[src/rtl/par2ser_pkg.sv]
// par2ser_pkg: shared types and helpers for the par2ser_en serializer.
//   state_t   : serializer FSM state (IDLE, SHIFT).
//   cnt_width : bit-counter width for a given word width, never below 1.
package par2ser_pkg;

  typedef enum logic [0:0] {
    IDLE  = 1'b0,
    SHIFT = 1'b1
  } state_t;

  // A one-bit word still needs a one-bit counter so the compare stays legal.
  function automatic int cnt_width(input int data_w);
    if (data_w <= 1) begin
      return 1;
    end else begin
      return $clog2(data_w);
    end
  endfunction

endpackage

[src/rtl/par2ser_en_if.sv]
// par2ser_en_if: word input handshake plus serial output bundle.
//   par_data_i  : word to serialize (DATA_W bits)
//   par_valid_i : upstream word valid
//   par_ready_o : serializer can take a word this cycle
//   ser_d_o     : current serial bit (downstream flop D)
//   ser_en_o    : ser_d_o is valid this cycle (downstream flop enable)
//   last_o      : current bit is the final bit of the word
//   busy_o      : a word is being shifted out
// master = upstream/integration side, slave = the serializer.
interface par2ser_en_if #(
  parameter int DATA_W = 8
);

  logic [DATA_W-1:0] par_data_i;
  logic              par_valid_i;
  logic              par_ready_o;
  logic              ser_d_o;
  logic              ser_en_o;
  logic              last_o;
  logic              busy_o;

  modport master (
    output par_data_i, par_valid_i,
    input  par_ready_o, ser_d_o, ser_en_o, last_o, busy_o
  );

  modport slave (
    input  par_data_i, par_valid_i,
    output par_ready_o, ser_d_o, ser_en_o, last_o, busy_o
  );

endinterface

[src/rtl/par2ser_en.sv]
// par2ser_en: parallel-to-serial converter feeding enable-gated flop stages.
// A word is taken on a valid/ready handshake and emitted one bit per cycle on
// ser_d_o with ser_en_o high, for exactly DATA_W consecutive cycles. A new
// word may be accepted on the last-bit edge, giving gap-free back-to-back words.
// Ports:
//   clk   : rising-edge clock
//   reset : asynchronous active-low reset
//   bus   : par2ser_en_if slave (handshake input, serial outputs)
// Every output is decoded from registers only; nothing passes combinationally
// from an input to an output.
module par2ser_en
  import par2ser_pkg::*;
#(
  parameter int DATA_W    = 8,
  parameter int LSB_FIRST = 1
) (
  input  logic        clk,
  input  logic        reset,
  par2ser_en_if.slave bus
);

  localparam int               CNT_W    = cnt_width(DATA_W);
  localparam logic [CNT_W-1:0] CNT_LAST = CNT_W'(DATA_W - 1);

  state_t            state_r;
  state_t            state_nxt_s;
  logic [DATA_W-1:0] shift_r;
  logic [DATA_W-1:0] shift_nxt_s;
  logic [DATA_W-1:0] shifted_s;
  logic [CNT_W-1:0]  cnt_r;
  logic [CNT_W-1:0]  cnt_nxt_s;
  logic              last_s;
  logic              ready_s;
  logic              xfer_s;

  // Ready comes from registered state only, so valid can never loop into it.
  assign last_s  = (state_r == SHIFT) && (cnt_r == CNT_LAST);
  assign ready_s = (state_r == IDLE) || last_s;
  assign xfer_s  = bus.par_valid_i && ready_s;

  // Shift toward the output bit; zeros fill in so the register drains to 0.
  always_comb begin
    shifted_s = shift_r;
    if (LSB_FIRST != 0) begin
      shifted_s = shift_r >> 1'b1;
    end else begin
      shifted_s = shift_r << 1'b1;
    end
  end

  // Next-state, next-shift-register and next-counter decode.
  always_comb begin
    state_nxt_s = state_r;
    shift_nxt_s = shift_r;
    cnt_nxt_s   = cnt_r;
    case (state_r)
      IDLE: begin
        if (xfer_s) begin
          state_nxt_s = SHIFT;
          shift_nxt_s = bus.par_data_i;
          cnt_nxt_s   = {CNT_W{1'b0}};
        end else begin
          state_nxt_s = IDLE;
        end
      end
      SHIFT: begin
        if (last_s) begin
          if (xfer_s) begin
            // Reload on the last-bit edge: next word follows with no bubble.
            state_nxt_s = SHIFT;
            shift_nxt_s = bus.par_data_i;
            cnt_nxt_s   = {CNT_W{1'b0}};
          end else begin
            state_nxt_s = IDLE;
            shift_nxt_s = shifted_s;
            cnt_nxt_s   = {CNT_W{1'b0}};
          end
        end else begin
          state_nxt_s = SHIFT;
          shift_nxt_s = shifted_s;
          cnt_nxt_s   = cnt_r + CNT_W'(1);
        end
      end
      default: begin
        state_nxt_s = IDLE;
        shift_nxt_s = {DATA_W{1'b0}};
        cnt_nxt_s   = {CNT_W{1'b0}};
      end
    endcase
  end

  // State, data and counter registers with asynchronous clear.
  always_ff @(posedge clk or negedge reset) begin
    if (!reset) begin
      state_r <= IDLE;
      shift_r <= {DATA_W{1'b0}};
      cnt_r   <= {CNT_W{1'b0}};
    end else begin
      state_r <= state_nxt_s;
      shift_r <= shift_nxt_s;
      cnt_r   <= cnt_nxt_s;
    end
  end

  assign bus.par_ready_o = ready_s;
  assign bus.ser_d_o     = (LSB_FIRST != 0) ? shift_r[0] : shift_r[DATA_W-1];
  assign bus.ser_en_o    = (state_r == SHIFT);
  assign bus.busy_o      = (state_r == SHIFT);
  assign bus.last_o      = last_s;

endmodule

[src/flat_wrapper.sv]
// flat-port wrapper written by rule: the top's interface ports become plain ports
module par2ser_en_flat import par2ser_pkg::*;
#(
  parameter int DATA_W    = 8,
  parameter int LSB_FIRST = 1
)
  (clk, reset, bus_par_data_i, bus_par_valid_i, bus_par_ready_o, bus_ser_d_o, bus_ser_en_o, bus_last_o, bus_busy_o);
  par2ser_en_if #(.DATA_W(DATA_W)) bus_i ();
  input  logic clk;
  input  logic reset;
  input wire logic [$bits(bus_i.par_data_i)-1:0] bus_par_data_i;
  input wire logic [$bits(bus_i.par_valid_i)-1:0] bus_par_valid_i;
  output wire logic [$bits(bus_i.par_ready_o)-1:0] bus_par_ready_o;
  output wire logic [$bits(bus_i.ser_d_o)-1:0] bus_ser_d_o;
  output wire logic [$bits(bus_i.ser_en_o)-1:0] bus_ser_en_o;
  output wire logic [$bits(bus_i.last_o)-1:0] bus_last_o;
  output wire logic [$bits(bus_i.busy_o)-1:0] bus_busy_o;
  assign bus_i.par_data_i = bus_par_data_i;
  assign bus_i.par_valid_i = bus_par_valid_i;
  assign bus_par_ready_o = bus_i.par_ready_o;
  assign bus_ser_d_o = bus_i.ser_d_o;
  assign bus_ser_en_o = bus_i.ser_en_o;
  assign bus_last_o = bus_i.last_o;
  assign bus_busy_o = bus_i.busy_o;
  par2ser_en #(.DATA_W(DATA_W), .LSB_FIRST(LSB_FIRST)) u_core (.clk(clk), .reset(reset), .bus(bus_i));
endmodule
[config.mk]
export PLATFORM = ihp-sg13g2
export DESIGN_NAME = par2ser_en_flat
export DESIGN_NICKNAME = d
export VERILOG_FILES = /design/src/rtl/par2ser_pkg.sv /design/src/rtl/par2ser_en_if.sv /design/src/rtl/par2ser_en.sv /design/src/flat_wrapper.sv
export SDC_FILE = /design/constraint.sdc
export NUM_CORES = 1
export LEC_CHECK = 0
export BUFFER_PORTS_ARGS = -buffer_cell sg13g2_buf_2
export CORE_MARGIN = 20
export CORE_UTILIZATION = 30
export DETAILED_ROUTE_END_ITERATION = 10
export SKIP_LAST_GASP = 1
export SYNTH_ARGS = -nofsm -noshare
export SYNTH_HDL_FRONTEND = slang
export SYNTH_SLANG_ARGS = --single-unit
[constraint.sdc]
create_clock -name clk -period 0.9 [get_ports clk]
set_clock_uncertainty 0.2 [all_clocks]
set_input_delay 0.18 -clock clk [delete_from_list [all_inputs] [get_ports clk]]
set_output_delay 0.18 -clock clk [all_outputs]
set_load 0.1 [all_outputs]
==> results of run 1 <==
[where the power goes]
part | switching, mW | internal, mW | total [mW]
registers | 0.0883 | 1.05 | 1.13
clock network | 0.111 | 0.0792 | 0.190
logic | 0.628 | 0.645 | 1.27
total | 0.827 | 1.77 | 2.60
[per-layer routing]
metal / GRT usage, % / routed length [microns] / up-vias
Metal2: 8.82 / 1320 / 280
Metal3: 5.99 / 1150 / 9
Metal5: 0 / 0 / -
Metal4: 0 / 33 / 0
Metal1: - / - / 324
[cell type report]
| class | count | area (sq um) |
|---|---|---|
| clock buffers | 4 | 34.5 |
| fillers | 210 | 1780 |
| inverters | 16 | 87.1 |
| multi-input cells | 39 | 475 |
| flip-flops and latches | 12 | 595 |
| repair buffers | 40 | 562 |
[metrics by stage]
| step | hold slack, ps | cells | TNS (ps) | instance area (sq um) | power (mW) |
|---|---|---|---|---|---|
| 6_report | -15.7 | 111 | -1980 | 1750 | 2.60 |
| 5_1_grt | -24.6 | 111 | -2760 | 1750 | 2.74 |
| 3_3_place_gp | 87.2 | 98 | -641 | 1570 | 2.22 |
| 2_1_floorplan | 75.1 | 71 | -2070 | 1190 | 1.77 |
| 3_5_place_dp | 86.7 | 98 | -794 | 1570 | 2.24 |
| 4_1_cts | -22.4 | 110 | -1840 | 1730 | 2.57 |
[cell usage in the layout, fill, tap and decap left out, types with 2 or more instances in the layout]
cell type,n
a221oi_1,7
buf_1,18
buf_16,4
buf_2,15
buf_8,5
dfrbpq_1,8
dfrbpq_2,4
inv_1,16
mux2_1,8
nand2_2,2
nand2b_1,2
nand3_1,3
nor2_1,7
nor2_2,2
o21ai_1,2
[how the worst min path moves through the flow]
stage                             startpoint                            end  slack (ps)
6_report                   bus_par_data_i[0]  u_core.shift_r[0]$_DFFE_PN0P_         -20
5_1_grt                    bus_par_data_i[1]  u_core.shift_r[1]$_DFFE_PN0P_         -20
4_1_cts                    bus_par_data_i[0]  u_core.shift_r[0]$_DFFE_PN0P_         -20
3_5_place_dp   u_core.shift_r[1]$_DFFE_PN0P_  u_core.shift_r[0]$_DFFE_PN0P_          90
3_3_place_gp   u_core.shift_r[4]$_DFFE_PN0P_  u_core.shift_r[3]$_DFFE_PN0P_          90
2_1_floorplan                          reset    u_core.cnt_r[0]$_DFFE_PN0P_          80
[kinds of logic after synthesis]
kind of cell,Yosys count
buffers and inverters,20
and+or+nand+nor,19
AOI/OAI and AO/OA,11
muxes,8
xor gates and xnor gates,1
DFF,12
[flip-flops by register name (all words and copies together) (netlist names)]
| signal | cells |
|---|---|
| u_core.cnt_r | 3 |
| u_core.shift_r | 8 |
| u_core.bus.busy_o | 1 |
[critical path: stages, from the launching register on]
cell,delay (ps)
dfrbpq_2,220
nand3_1,120
nor2_2,120
buf_16,120
[repair_timing]
| item | in CTS | in global routing |
|---|---|---|
| setup endpoints to repair | 15 | 17 |
| gates resized for setup | 13 | 2 |
| setup buffers | 7 | 2 |
| endpoints found under the hold margin | 8 | 7 |
| pin swaps | 5 | 4 |
==> run summary, run 1 <==
The tools report the capture point of the worst reg-to-reg path as u_core.shift_r[1]$_DFFE_PN0P_. The startpoint of the worst register-to-register path is u_core.cnt_r[1]$_DFFE_PN0P_. The slew at the pin with the worst max-slew slack is 150 ps, and the highest net fanout along the worst path is 3. The post-route fraction of the period consumed by the critical path was 125%; the synthesized cell area was 0.00118 sq mm. After detailed routing, the number of remaining DRC violations is 0. The final core utilization is 49.6%, and the sum of overflow across all layers after global routing is 0.

From bottom edge to top edge, the die measures 103 microns. The most used flip-flop cell after synthesis is dfrbpq_1. Classification of the worst setup path: flop to primary output.

The count of nets left with antenna violations once routing finished came out at 0. The first global-routing pass estimated 4150 microns of wire. The number of clock buffers added by TritonCTS is 3. The tools report the total wire length as 2500 microns.

The achievable clock frequency was 0.888 GHz. At the later pin of the worst-skew pair, clock insertion delay measures 170 ps. The worst-case vdd ir drop is 11400 uV, and the die boundary width is 103 microns. A synthesized cell averages 16.7 sq um. The average wire per cell in the routed design came out at 22.5 microns. The congestion estimate from routability-driven global placement came to 0.507. For this design the ratio of total power to cell area is 1480 mW/mm^2. The final route contains 613 vias. The total number of placement rows came out at 15. The flow ran to the end, but the final reports show violations.

The tools report the count of hold-fix buffers inserted at cts as 1. Maximum number of pins on one net before global-route repair: 9. The clock transition at the registers of the reported paths was 70 ps; the number of top-level design ports was 16.

When the netlist entered floorplanning its net count stood at 82. The worst hold-check slack is -15.7 ps, and the basic-gate share of the synthesized area counting and, or, nand and nor cells is 13.7%. The number of antenna diodes in the final layout is 0.

The final critical path time including I/O delays and setup came out at 1130 ps. The final max-slew violation count was 0. For the tap cell instance count, the log shows 0.

The logs give -160 ps for the flop-to-flop setup slack and 12 for the number of sinks on the clock net. The run gives 7 as the number of failing hold endpoints at the final stage. The total area inside the core boundary comes to 0.00354 sq mm. The longest clock path from root to sink contains 2 buffers. Synthesis handed over a netlist of 71 instances.

The total die area is 0.0106 sq mm, and the fraction of layout instances using a drive strength above 1 is 30.6%. Summing the areas of all xor and xnor instances in the mapped netlist gives 1.23% of the synthesized area. Number of H-tree levels: 1. The most instantiated library cell after synthesis was inv_1. The clock root buffer is buf_2. The synthesized-area fraction occupied by ao, oa, aoi and oai cells works out to 11.8%. The biggest area consumer among synthesized cells was dfrbpq_1.

Summing the sequential cell areas from Yosys gives 49.7% of the chip area. The tools report the count of max-cap constraint violations as 0. The number of cell instances on the worst register-to-register path came out at 4. After synthesis, the largest area contributor takes up 49.7% of total cell area.

By area, the combinational part of the netlist is dominated by simple AND/OR/NAND/NOR gates. Data arrives at the worst endpoint at 750 ps. The final layout net count is 123, and the initial antenna violation count is 0. The commonest cells after synthesis are 16 x inv_1, 12 x dfrbpq_1, 9 x nor2_1. Buffers placed on the I/O ports in this run total 15. Setup repair after global routing could not meet its margin everywhere. The flop and latch count out of synthesis works out to 12.

Yosys attributes the largest share of cell area to dfrbpq_1 50%, mux2_1 12%, a221oi_1 8.6%. The number of max-fanout violations in the final report came out at 0. TritonCTS built the clock tree. The reported leakage power was 125 nW. The tools report the worst relative slew slack as 94.0%. The worst-case setup margin in the final layout was -227 ps.

The global-route usage over all layers was 3.62%; the post-DP HPWL was 1770 microns. Counting instances, the worst hold path has a depth of 3. The tools report the number of design-rule violations left by the first detailed-router iteration as 48.

Critical path startpoint category: a flop. The worst path required time is 520 ps. The tools report the critical path endpoint as bus_last_o. In this run the worst setup path begins at u_core.cnt_r[0]$_DFFE_PN0P_.

Using the TritonRoute via totals, the vias-per-cell ratio works out to 5.52. The worst min-delay path class is input pin to flop. For the initial core utilization, the log shows 33.4%. The Yosys warning count was 1. The number of setup violations in the final report came out at 15.

The number of global-route vias before repair is 683. Relative to the synthesized area, the layout overhead comes to 48.3%. The worst setup path is captured at a primary output.

After synthesis, the netlist uses 18 different library cells. Timing analysis after detailed placement gives a worst setup slack of -103 ps. The checks that failed: negative hold slack, negative setup slack. The mux cell area share after synthesis came out at 12.3%. The pre-antenna-repair detailed-routing pass consisted of 4 iterations.
Note: power is estimated with default switching activity, not from simulation.
==> run 2: changes to the inputs <==
MAX_ROUTING_LAYER = Metal4   (was not set)
==> run summary, run 2 (same netlist as run 1, synthesis figures left out) <==
The tap cell instance count is 0 (unchanged), and the post-DP HPWL is 1770 microns (unchanged). The logs give 750 ps (about the same) for the data arrival time of the critical path and -170 ps (about the same) for the flop-to-flop setup slack. Average wire per cell in the routed design: 22.5 microns (+0.28%). The min-delay analysis places its worst path in the category input pin to flop. The core box area is 0.00354 sq mm (unchanged), and the number of failing hold endpoints at the final stage is 7 (unchanged). The global-route usage over all layers was 5.05% (+1.4 points); the worst-case vdd ir drop was 11300 uV (-0.92%).

The latest clock arrival within the worst-skew pair was 170 ps (about the same). The fraction of layout instances using a drive strength above 1 was 30.6% (unchanged). Clock tree synthesis selected as its root buffer the cell buf_2. The achievable clock frequency came out at 0.889 GHz (+0.11%). Count of max-cap constraint violations: 0 (unchanged). The logs give 0 (unchanged) for the post-route antenna net violation count and 0.631 (+25%) for the last weighted congestion value of the routability-driven placer.

The logs give 1.77 mW (about the same) for the internal cell power and 43.8% (about the same) for the sequential share of power. The tools report the number of vias after detailed routing as 611 (-0.33%). The initial core utilization was 33.4% (unchanged); the Metal3 global-route usage was 5.92% (-0.068 points). The flow ran to the end, but the final reports show violations.

The logs give 12 (unchanged) for the number of sinks on the clock net and 125 nW (unchanged) for the reported leakage power. The run gives 678 (-0.73%) as the number of global-route vias before repair. The worst-case setup margin in the final layout came out at -225 ps (+1.25 ps). The number of inserted filler cells in the final layout is 210 (unchanged), and the worst hold-check slack is -13.5 ps (+2.22 ps). The sum of overflow across all layers after global routing was 0 (unchanged); the count of input and output buffers was 15 (unchanged). For the number of design-rule violations left by the first detailed-router iteration, the log shows 26 (-46%).

The maximum number of pins on one net before global-route repair is 9 (unchanged), and the area growth from synthesis to layout is 48.3% (unchanged). Switching part of the total power: 31.8% (-0.065 points). The register with the most flip-flops in the final layout is u_core.shift_r. TritonCTS built the clock tree. The slew at the pin with the worst max-slew slack is 160 ps (+10.4 ps), and the total wire length is 2500 microns (+0.28%). The tools report the final core utilization as 49.6% (unchanged).

The final critical path time including I/O delays and setup came out at 1130 ps (-1.25 ps). The number of flip-flops in the largest register was 8 (unchanged). For the combined area of the multi-input logic cells, the log shows 475 sq um (unchanged). The cell area power density was 1480 mW/mm^2 (about the same); the total die area was 0.0106 sq mm (unchanged). The worst relative slew slack is 93.6% (-0.42 points), and the final layout net count is 123 (unchanged).

For the worst path required time, the log shows 520 ps (about the same). The number of vias per cell after detailed routing came out at 5.50 (-0.33%). The post-route fraction of the period consumed by the critical path came out at 125% (-0.14 points).

Metal4 track demand over resource: 0% (unchanged). Deepest clock path buffer count: 2 (unchanged). The classification of the worst setup path was flop to primary output. The number of H-tree levels is 1 (unchanged), and the CTS buffer count is 3 (unchanged). The clock transition at the registers of the reported paths is 70 ps (about the same), and the antenna diode count is 0 (unchanged).

Final max-slew violation count: 0 (unchanged). The die boundary width was 103 microns (unchanged). The tools report the number of setup violations in the final report as 15 (unchanged). The layer flagged by global routing as most heavily used is Metal2. The run gives 8.92% (+0.091 points) as the global-route track usage on Metal2.

The library cells used most frequently in the layout, excluding fill and tap cells, are 18 x buf_1, 16 x inv_1, 15 x buf_2. The run gives 16 (unchanged) as the number of top-level design ports. The most common cell after layout, fill and taps aside was buf_1. STA classifies the critical path endpoint as a primary output.

The tools report the switching power as 0.825 mW (-0.30%). The relative contribution of the clock network to total power is 7.2% (about the same). The number of max-fanout violations in the final report was 0 (unchanged). The total negative slack is -2020 ps (-38.3 ps). The count of hold-fix buffers inserted at cts is 1 (unchanged), and the height of the die is 103 microns (unchanged). The first-pass detailed-route iteration total came out at 4 (unchanged). For the total number of placement rows, the log shows 15 (unchanged). Setup repair after global routing could not meet its margin everywhere.

The checks that failed: negative hold slack, negative setup slack. The initial antenna violation count was 0 (unchanged). For the flip-flop and latch area, the log shows 595 sq um (unchanged).

The DRC violations left is 0 (unchanged), and the portion of total power attributed to combinational logic is 49.0% (about the same). The highest net fanout along the worst path came out at 3 (unchanged). The worst setup path is launched from a flop.

The first-pass GRT wire length is 4180 microns (+0.53%).
[run 2: cell counts in the layout (fill, tap and decap cells not counted)]
Identical to the previous run, type by type.
[run 2: repair_timing]
item	CTS	global route
setup buffers	7	2
endpoints found under the hold margin	8	6
endpoints found under the setup margin	15	17
gates resized for setup	13	2
pin swaps	5	4
[run 2: area by class of cell]
type	count	area share, %
Clock buffer	4	1.96
Inverter	16	4.96
Multi-Input combinational cell	39	27.1
Sequential cell	12	33.9
Timing Repair Buffer	40	32.1
[run 2: stage by stage]
| step | cells | total power [mW] | instance area, sq um | setup WS, ps |
|---|---|---|---|---|
| 4_1_cts | 110 | 2.57 | 1730 | -231 |
| 2_1_floorplan | 71 | 1.77 | 1190 | -382 |
| 3_5_place_dp | 98 | 2.24 | 1570 | -103 |
| 5_1_grt | 111 | 2.74 | 1750 | -280 |
| 3_3_place_gp | 98 | 2.22 | 1570 | -76.6 |
| 6_report | 111 | 2.60 | 1750 | -225 |
[run 2: per-layer routing]
| layer | wire length, microns | share of wire [%] |
|---|---|---|
| Metal2 | 1330 | 53 |
| Metal4 | 52 | 2.1 |
| Metal3 | 1120 | 45 |
| Metal5 | 0 | 0 |
[run 2: path summary, 6_finish.rpt]
check	depth (start not counted)	endpoint	from
setup reg to reg	4	u_core.shift_r[1]$_DFFE_PN0P_	u_core.cnt_r[1]$_DFFE_PN0P_
hold / removal	3	u_core.shift_r[0]$_DFFE_PN0P_	bus_par_data_i[0]
min in group asynchronous	1	u_core.cnt_r[1]$_DFFE_PN0P_	reset
max in group asynchronous	2	u_core.shift_r[4]$_DFFE_PN0P_	reset
setup / recovery	3	bus_last_o	u_core.cnt_r[0]$_DFFE_PN0P_
hold reg to reg	2	u_core.shift_r[0]$_DFFE_PN0P_	u_core.shift_r[1]$_DFFE_PN0P_
[run 2: power by group through the flow]
stage	combinational, mW	clock, mW	sequential, mW
after CTS	1.24	0.198	1.14
final	1.27	0.188	1.14
after global routing	1.37	0.219	1.15
after global placement	1.08	0	1.14
after floorplan	0.516	0	1.25
after detailed placement	1.10	0	1.14
[run 2: critical path, stage by stage, from the launching register on]
cell and delay, ps:
dfrbpq_2 220, nand3_1 120, nor2_2 120, buf_16 120
==> run 3: changes to the inputs <==
ABC_AREA = 1   (was not set)
clock period = 1.3 ns   (was 0.9 ns; I/O delays follow)
==> run summary, run 3 <==
The tools report the power after layout as 1.71 mW (-34%). The register ranked first by flip-flop count was u_core.shift_r. The cell area power density is 1180 mW/mm^2 (-20%), and the Yosys warning count is 1 (unchanged). The switching part of the total power works out to 36.4% (+4.7 points). The tree is rooted in a buf_2.

The worst path required time came out at 840 ps (+320 ps). The logs give 780 ps (+30 ps) for the data arrival time of the critical path and 0 (unchanged) for the number of max-fanout violations in the final report. The worst hold-check slack is 61.7 ps (+75.2 ps), and the clock transition at the registers of the reported paths is 70 ps (about the same). The initial core utilization is 33.2% (-0.26 points), and the flop-to-flop setup slack is 130 ps (+300 ps). In the layout the commonest cells are 23 x nand3_1, 19 x nand2_1, 17 x inv_1, 17 x buf_2, 9 x dfrbpq_1. The number of vias per cell after detailed routing was 5.52 (+0.33%).

The post-route antenna net violation count is 0 (unchanged). The run gives 16 (unchanged) as the number of top-level design ports. The Metal3 routed wirelength came out at 1080 microns (-3.7%). The worst setup path is captured at a primary output. The run gives 9 (unchanged) as the maximum number of pins on one net before global-route repair. The tools report the number of sinks on the clock net as 12 (unchanged). The number of cell instances on the worst register-to-register path was 7 (+3); the die boundary width was 102 microns (-0.71%). The tools report the post-DP HPWL as 1780 microns (+0.61%). The min-delay analysis places its worst path in the category input pin to flop. The highest net fanout along the worst path is 6 (+3). The run gives 0 (-1) as the count of hold-fix buffers inserted at cts.

The latest clock arrival within the worst-skew pair came out at 170 ps (about the same). Traced cell by cell, the critical path runs through nand3_1 -> nand2_2 -> buf_16. Setup repair after global routing could not meet its margin everywhere.

Of all cell types, the one taking the most synthesized area is dfrbpq_1. The cell count after placement is 104 (+6.1%), and the CTS buffer count is 3 (unchanged). The tools report the first-pass GRT wire length as 3840 microns (-8.0%). Among all cell types in the netlist, the one instantiated most often is nand3_1. For the total negative slack, the log shows 0 ps (+2020 ps).

The worst path uses 95.4% of the clock period. The average footprint of a synthesized cell is 13.6 sq um (-18%). For the finished layout, the period the worst path requires is 1240 ps. The sequential cell area fraction in the yosys report was 50.9% (+1.2 points); the slew at the pin with the worst max-slew slack was 215 ps (+54.6 ps).

Most common cell after layout, fill and taps aside: nand3_1. TritonCTS built the clock tree. By count the netlist is led by 23 x nand3_1, 20 x nand2_1, 17 x inv_1. The count of input and output buffers was 15 (unchanged). Number of failing hold endpoints at the final stage: 0 (-7). For the post-layout instance count excluding filler cells, the log shows 111 (unchanged).

The tools report the deepest clock path buffer count as 2 (unchanged). For the flip-flop and latch area, the log shows 593 sq um (-0.30%). The last weighted congestion value of the routability-driven placer is 0.634 (+0.41%), and the combined area of the multi-input logic cells is 446 sq um (-6.1%). Number of H-tree levels: 1 (unchanged). The worst setup path is of the flop to primary output kind.

The average wire per cell in the routed design was 20.6 microns (-8.7%); the total number of placement rows was 15 (unchanged). The final core utilization is 41.6% (-8.0 points), and the total die area is 0.0104 sq mm (-1.4%). The routed length on Metal4 was 73 microns (+40%). The number of flip-flops in the largest register works out to 8 (unchanged). The initial antenna violation count was 0 (unchanged). For the number of global-route vias before repair, the log shows 604 (-11%).

The number of inserted filler cells in the final layout was 231 (+10%); the final layout net count was 123 (unchanged). The number of cells traversed by the worst hold path works out to 3 (unchanged). Number of design-rule violations left by the first detailed-router iteration: 50 (+92%).

The worst setup path is launched from a flop. The logs give 2280 microns (-8.7%) for the total wire length and 4.72% (-0.33 points) for the global-route usage over all layers. The portion of total power attributed to combinational logic is 45.2% (-3.8 points), and the worst relative slew slack is 91.4% (-2.2 points). The count of max-cap constraint violations was 0 (unchanged).

The number of vias after detailed routing came out at 613 (+0.33%). Relative to the synthesized area, the layout overhead comes to 25.4%. The reported leakage power was 134 nW (+7.4%); the height of the die was 102 microns (-0.71%). For the antenna diode count, the log shows 0 (unchanged). By area the synthesized netlist is led by dfrbpq_1 51%, nand3_1 18%, nand2_1 13%. The number of unique standard cell types used by synthesis was 14 (-4); the net count after synthesis was 96 (+17%). The run gives 47.2% (+3.4 points) as the sequential share of power.

The flop and latch count out of synthesis is 12 (unchanged), and the instance count of the mapped netlist is 85 (+20%). The cell with the biggest individual delay on the critical path was dfrbpq_2. Static timing analysis puts the maximum clock frequency at 0.806 GHz. The fraction of layout instances using a drive strength above 1 came out at 25.2% (-5.4 points). The final max-slew violation count was 0 (unchanged).

The tools report the Metal2 routed wirelength after detailed routing as 1130 microns (-15%). The run gives 4 (unchanged) as the first-pass detailed-route iteration total. The run gives 1.08 mW (-39%) as the internal cell power.

The run finished with clean final reports. For the relative contribution of the clock network to total power, the log shows 7.6% (+0.4 points). The run gives 0 (unchanged) as the DRC violations left.

The run gives 0.00348 sq mm (-1.5%) as the core box area. Worst-case vdd ir drop: 6790 uV (-40%). The switching power is 0.622 mW (-25%). The delay contributed by the slowest stage of the critical path came out at 220 ps (about the same).

The number of setup violations in the final report came out at 0 (-15). Predominant post-synthesis flop cell: dfrbpq_1. The tap cell instance count was 0 (unchanged); the synthesized cell area was 0.00116 sq mm (-2.3%). The tools report the sum of overflow across all layers after global routing as 0 (unchanged). The fraction of post-synthesis cell area in the top cell type by area was 50.9% (+1.2 points).
-- run 3: cell count changes after synthesis, sizes merged, moves of 2 or more --
cell	before	now
nor2	9	2
nand2b	2	0
mux2	8	0
a221oi	7	0
nand2	2	20
nand3	3	23
inv	16	18
-- run 3: worst paths after layout --
kind	from	endpoint
worst max register to register	u_core.cnt_r[1]$_DFFE_PN0P_	u_core.shift_r[6]$_DFFE_PN0P_
min in group asynchronous	reset	u_core.shift_r[3]$_DFFE_PN0P_
max in group asynchronous	reset	u_core.shift_r[7]$_DFFE_PN0P_
worst max-delay path	u_core.cnt_r[1]$_DFFE_PN0P_	bus_par_ready_o
worst min register to register	u_core.shift_r[1]$_DFFE_PN0P_	u_core.shift_r[1]$_DFFE_PN0P_
worst min-delay path	bus_par_data_i[7]	u_core.shift_r[7]$_DFFE_PN0P_
-- run 3: cells by family after synthesis --
group / count (synthesis) / synth area share (%)
compound gates: 5 / 4.08
buf+inv: 21 / 11.1
flops: 12 / 50.9
simple gates: 47 / 33.9
-- run 3: final cells by class --
| class | instances | share of cell area [%] |
|---|---|---|
| clock buffer | 4 | 2.38 |
| inverter | 18 | 6.88 |
| multi-input combinational | 52 | 30.8 |
| sequential | 12 | 40.9 |
| timing repair buffer | 25 | 19.0 |
-- run 3: critical path, delay by kind of cell, from the launching register on --
| kind | cells | cell delay [ps] |
|---|---|---|
| buffers and inverters | 1 | 120 |
| and+or+nand+nor | 2 | 270 |
| DFF | 1 | 220 |
-- run 3: power groups by stage --
stage	sequential (mW)	clock, mW	combinational, mW
floorplan	0.887	0	0.440
global placement	0.806	0	0.713
detailed placement	0.814	0	0.719
CTS	0.801	0.138	0.737
global route	0.820	0.157	0.839
finish	0.806	0.130	0.771
-- run 3: stage by stage --
stage          instance area [sq um]  worst slack (ps)
5_1_grt                         1450             -14.4
6_report                        1450              59.6
3_5_place_dp                    1360               124
4_1_cts                         1400             -8.91
3_3_place_gp                    1360               146
2_1_floorplan                   1180             -23.4
-- run 3: timing repair --
item,4_1_cts,5_1_grt
pin swaps,0,1
setup buffers,0,3
gates resized for setup,2,5
endpoints found under the setup margin,2,4
gates cloned,0,0
endpoints found under the hold margin,0,0
-- run 3: routing by layer --
metal	GRT usage (%)	part of all wire (%)
Metal5	-	0
Metal2	8.43	49
Metal3	5.45	47
Metal4	0	3.2
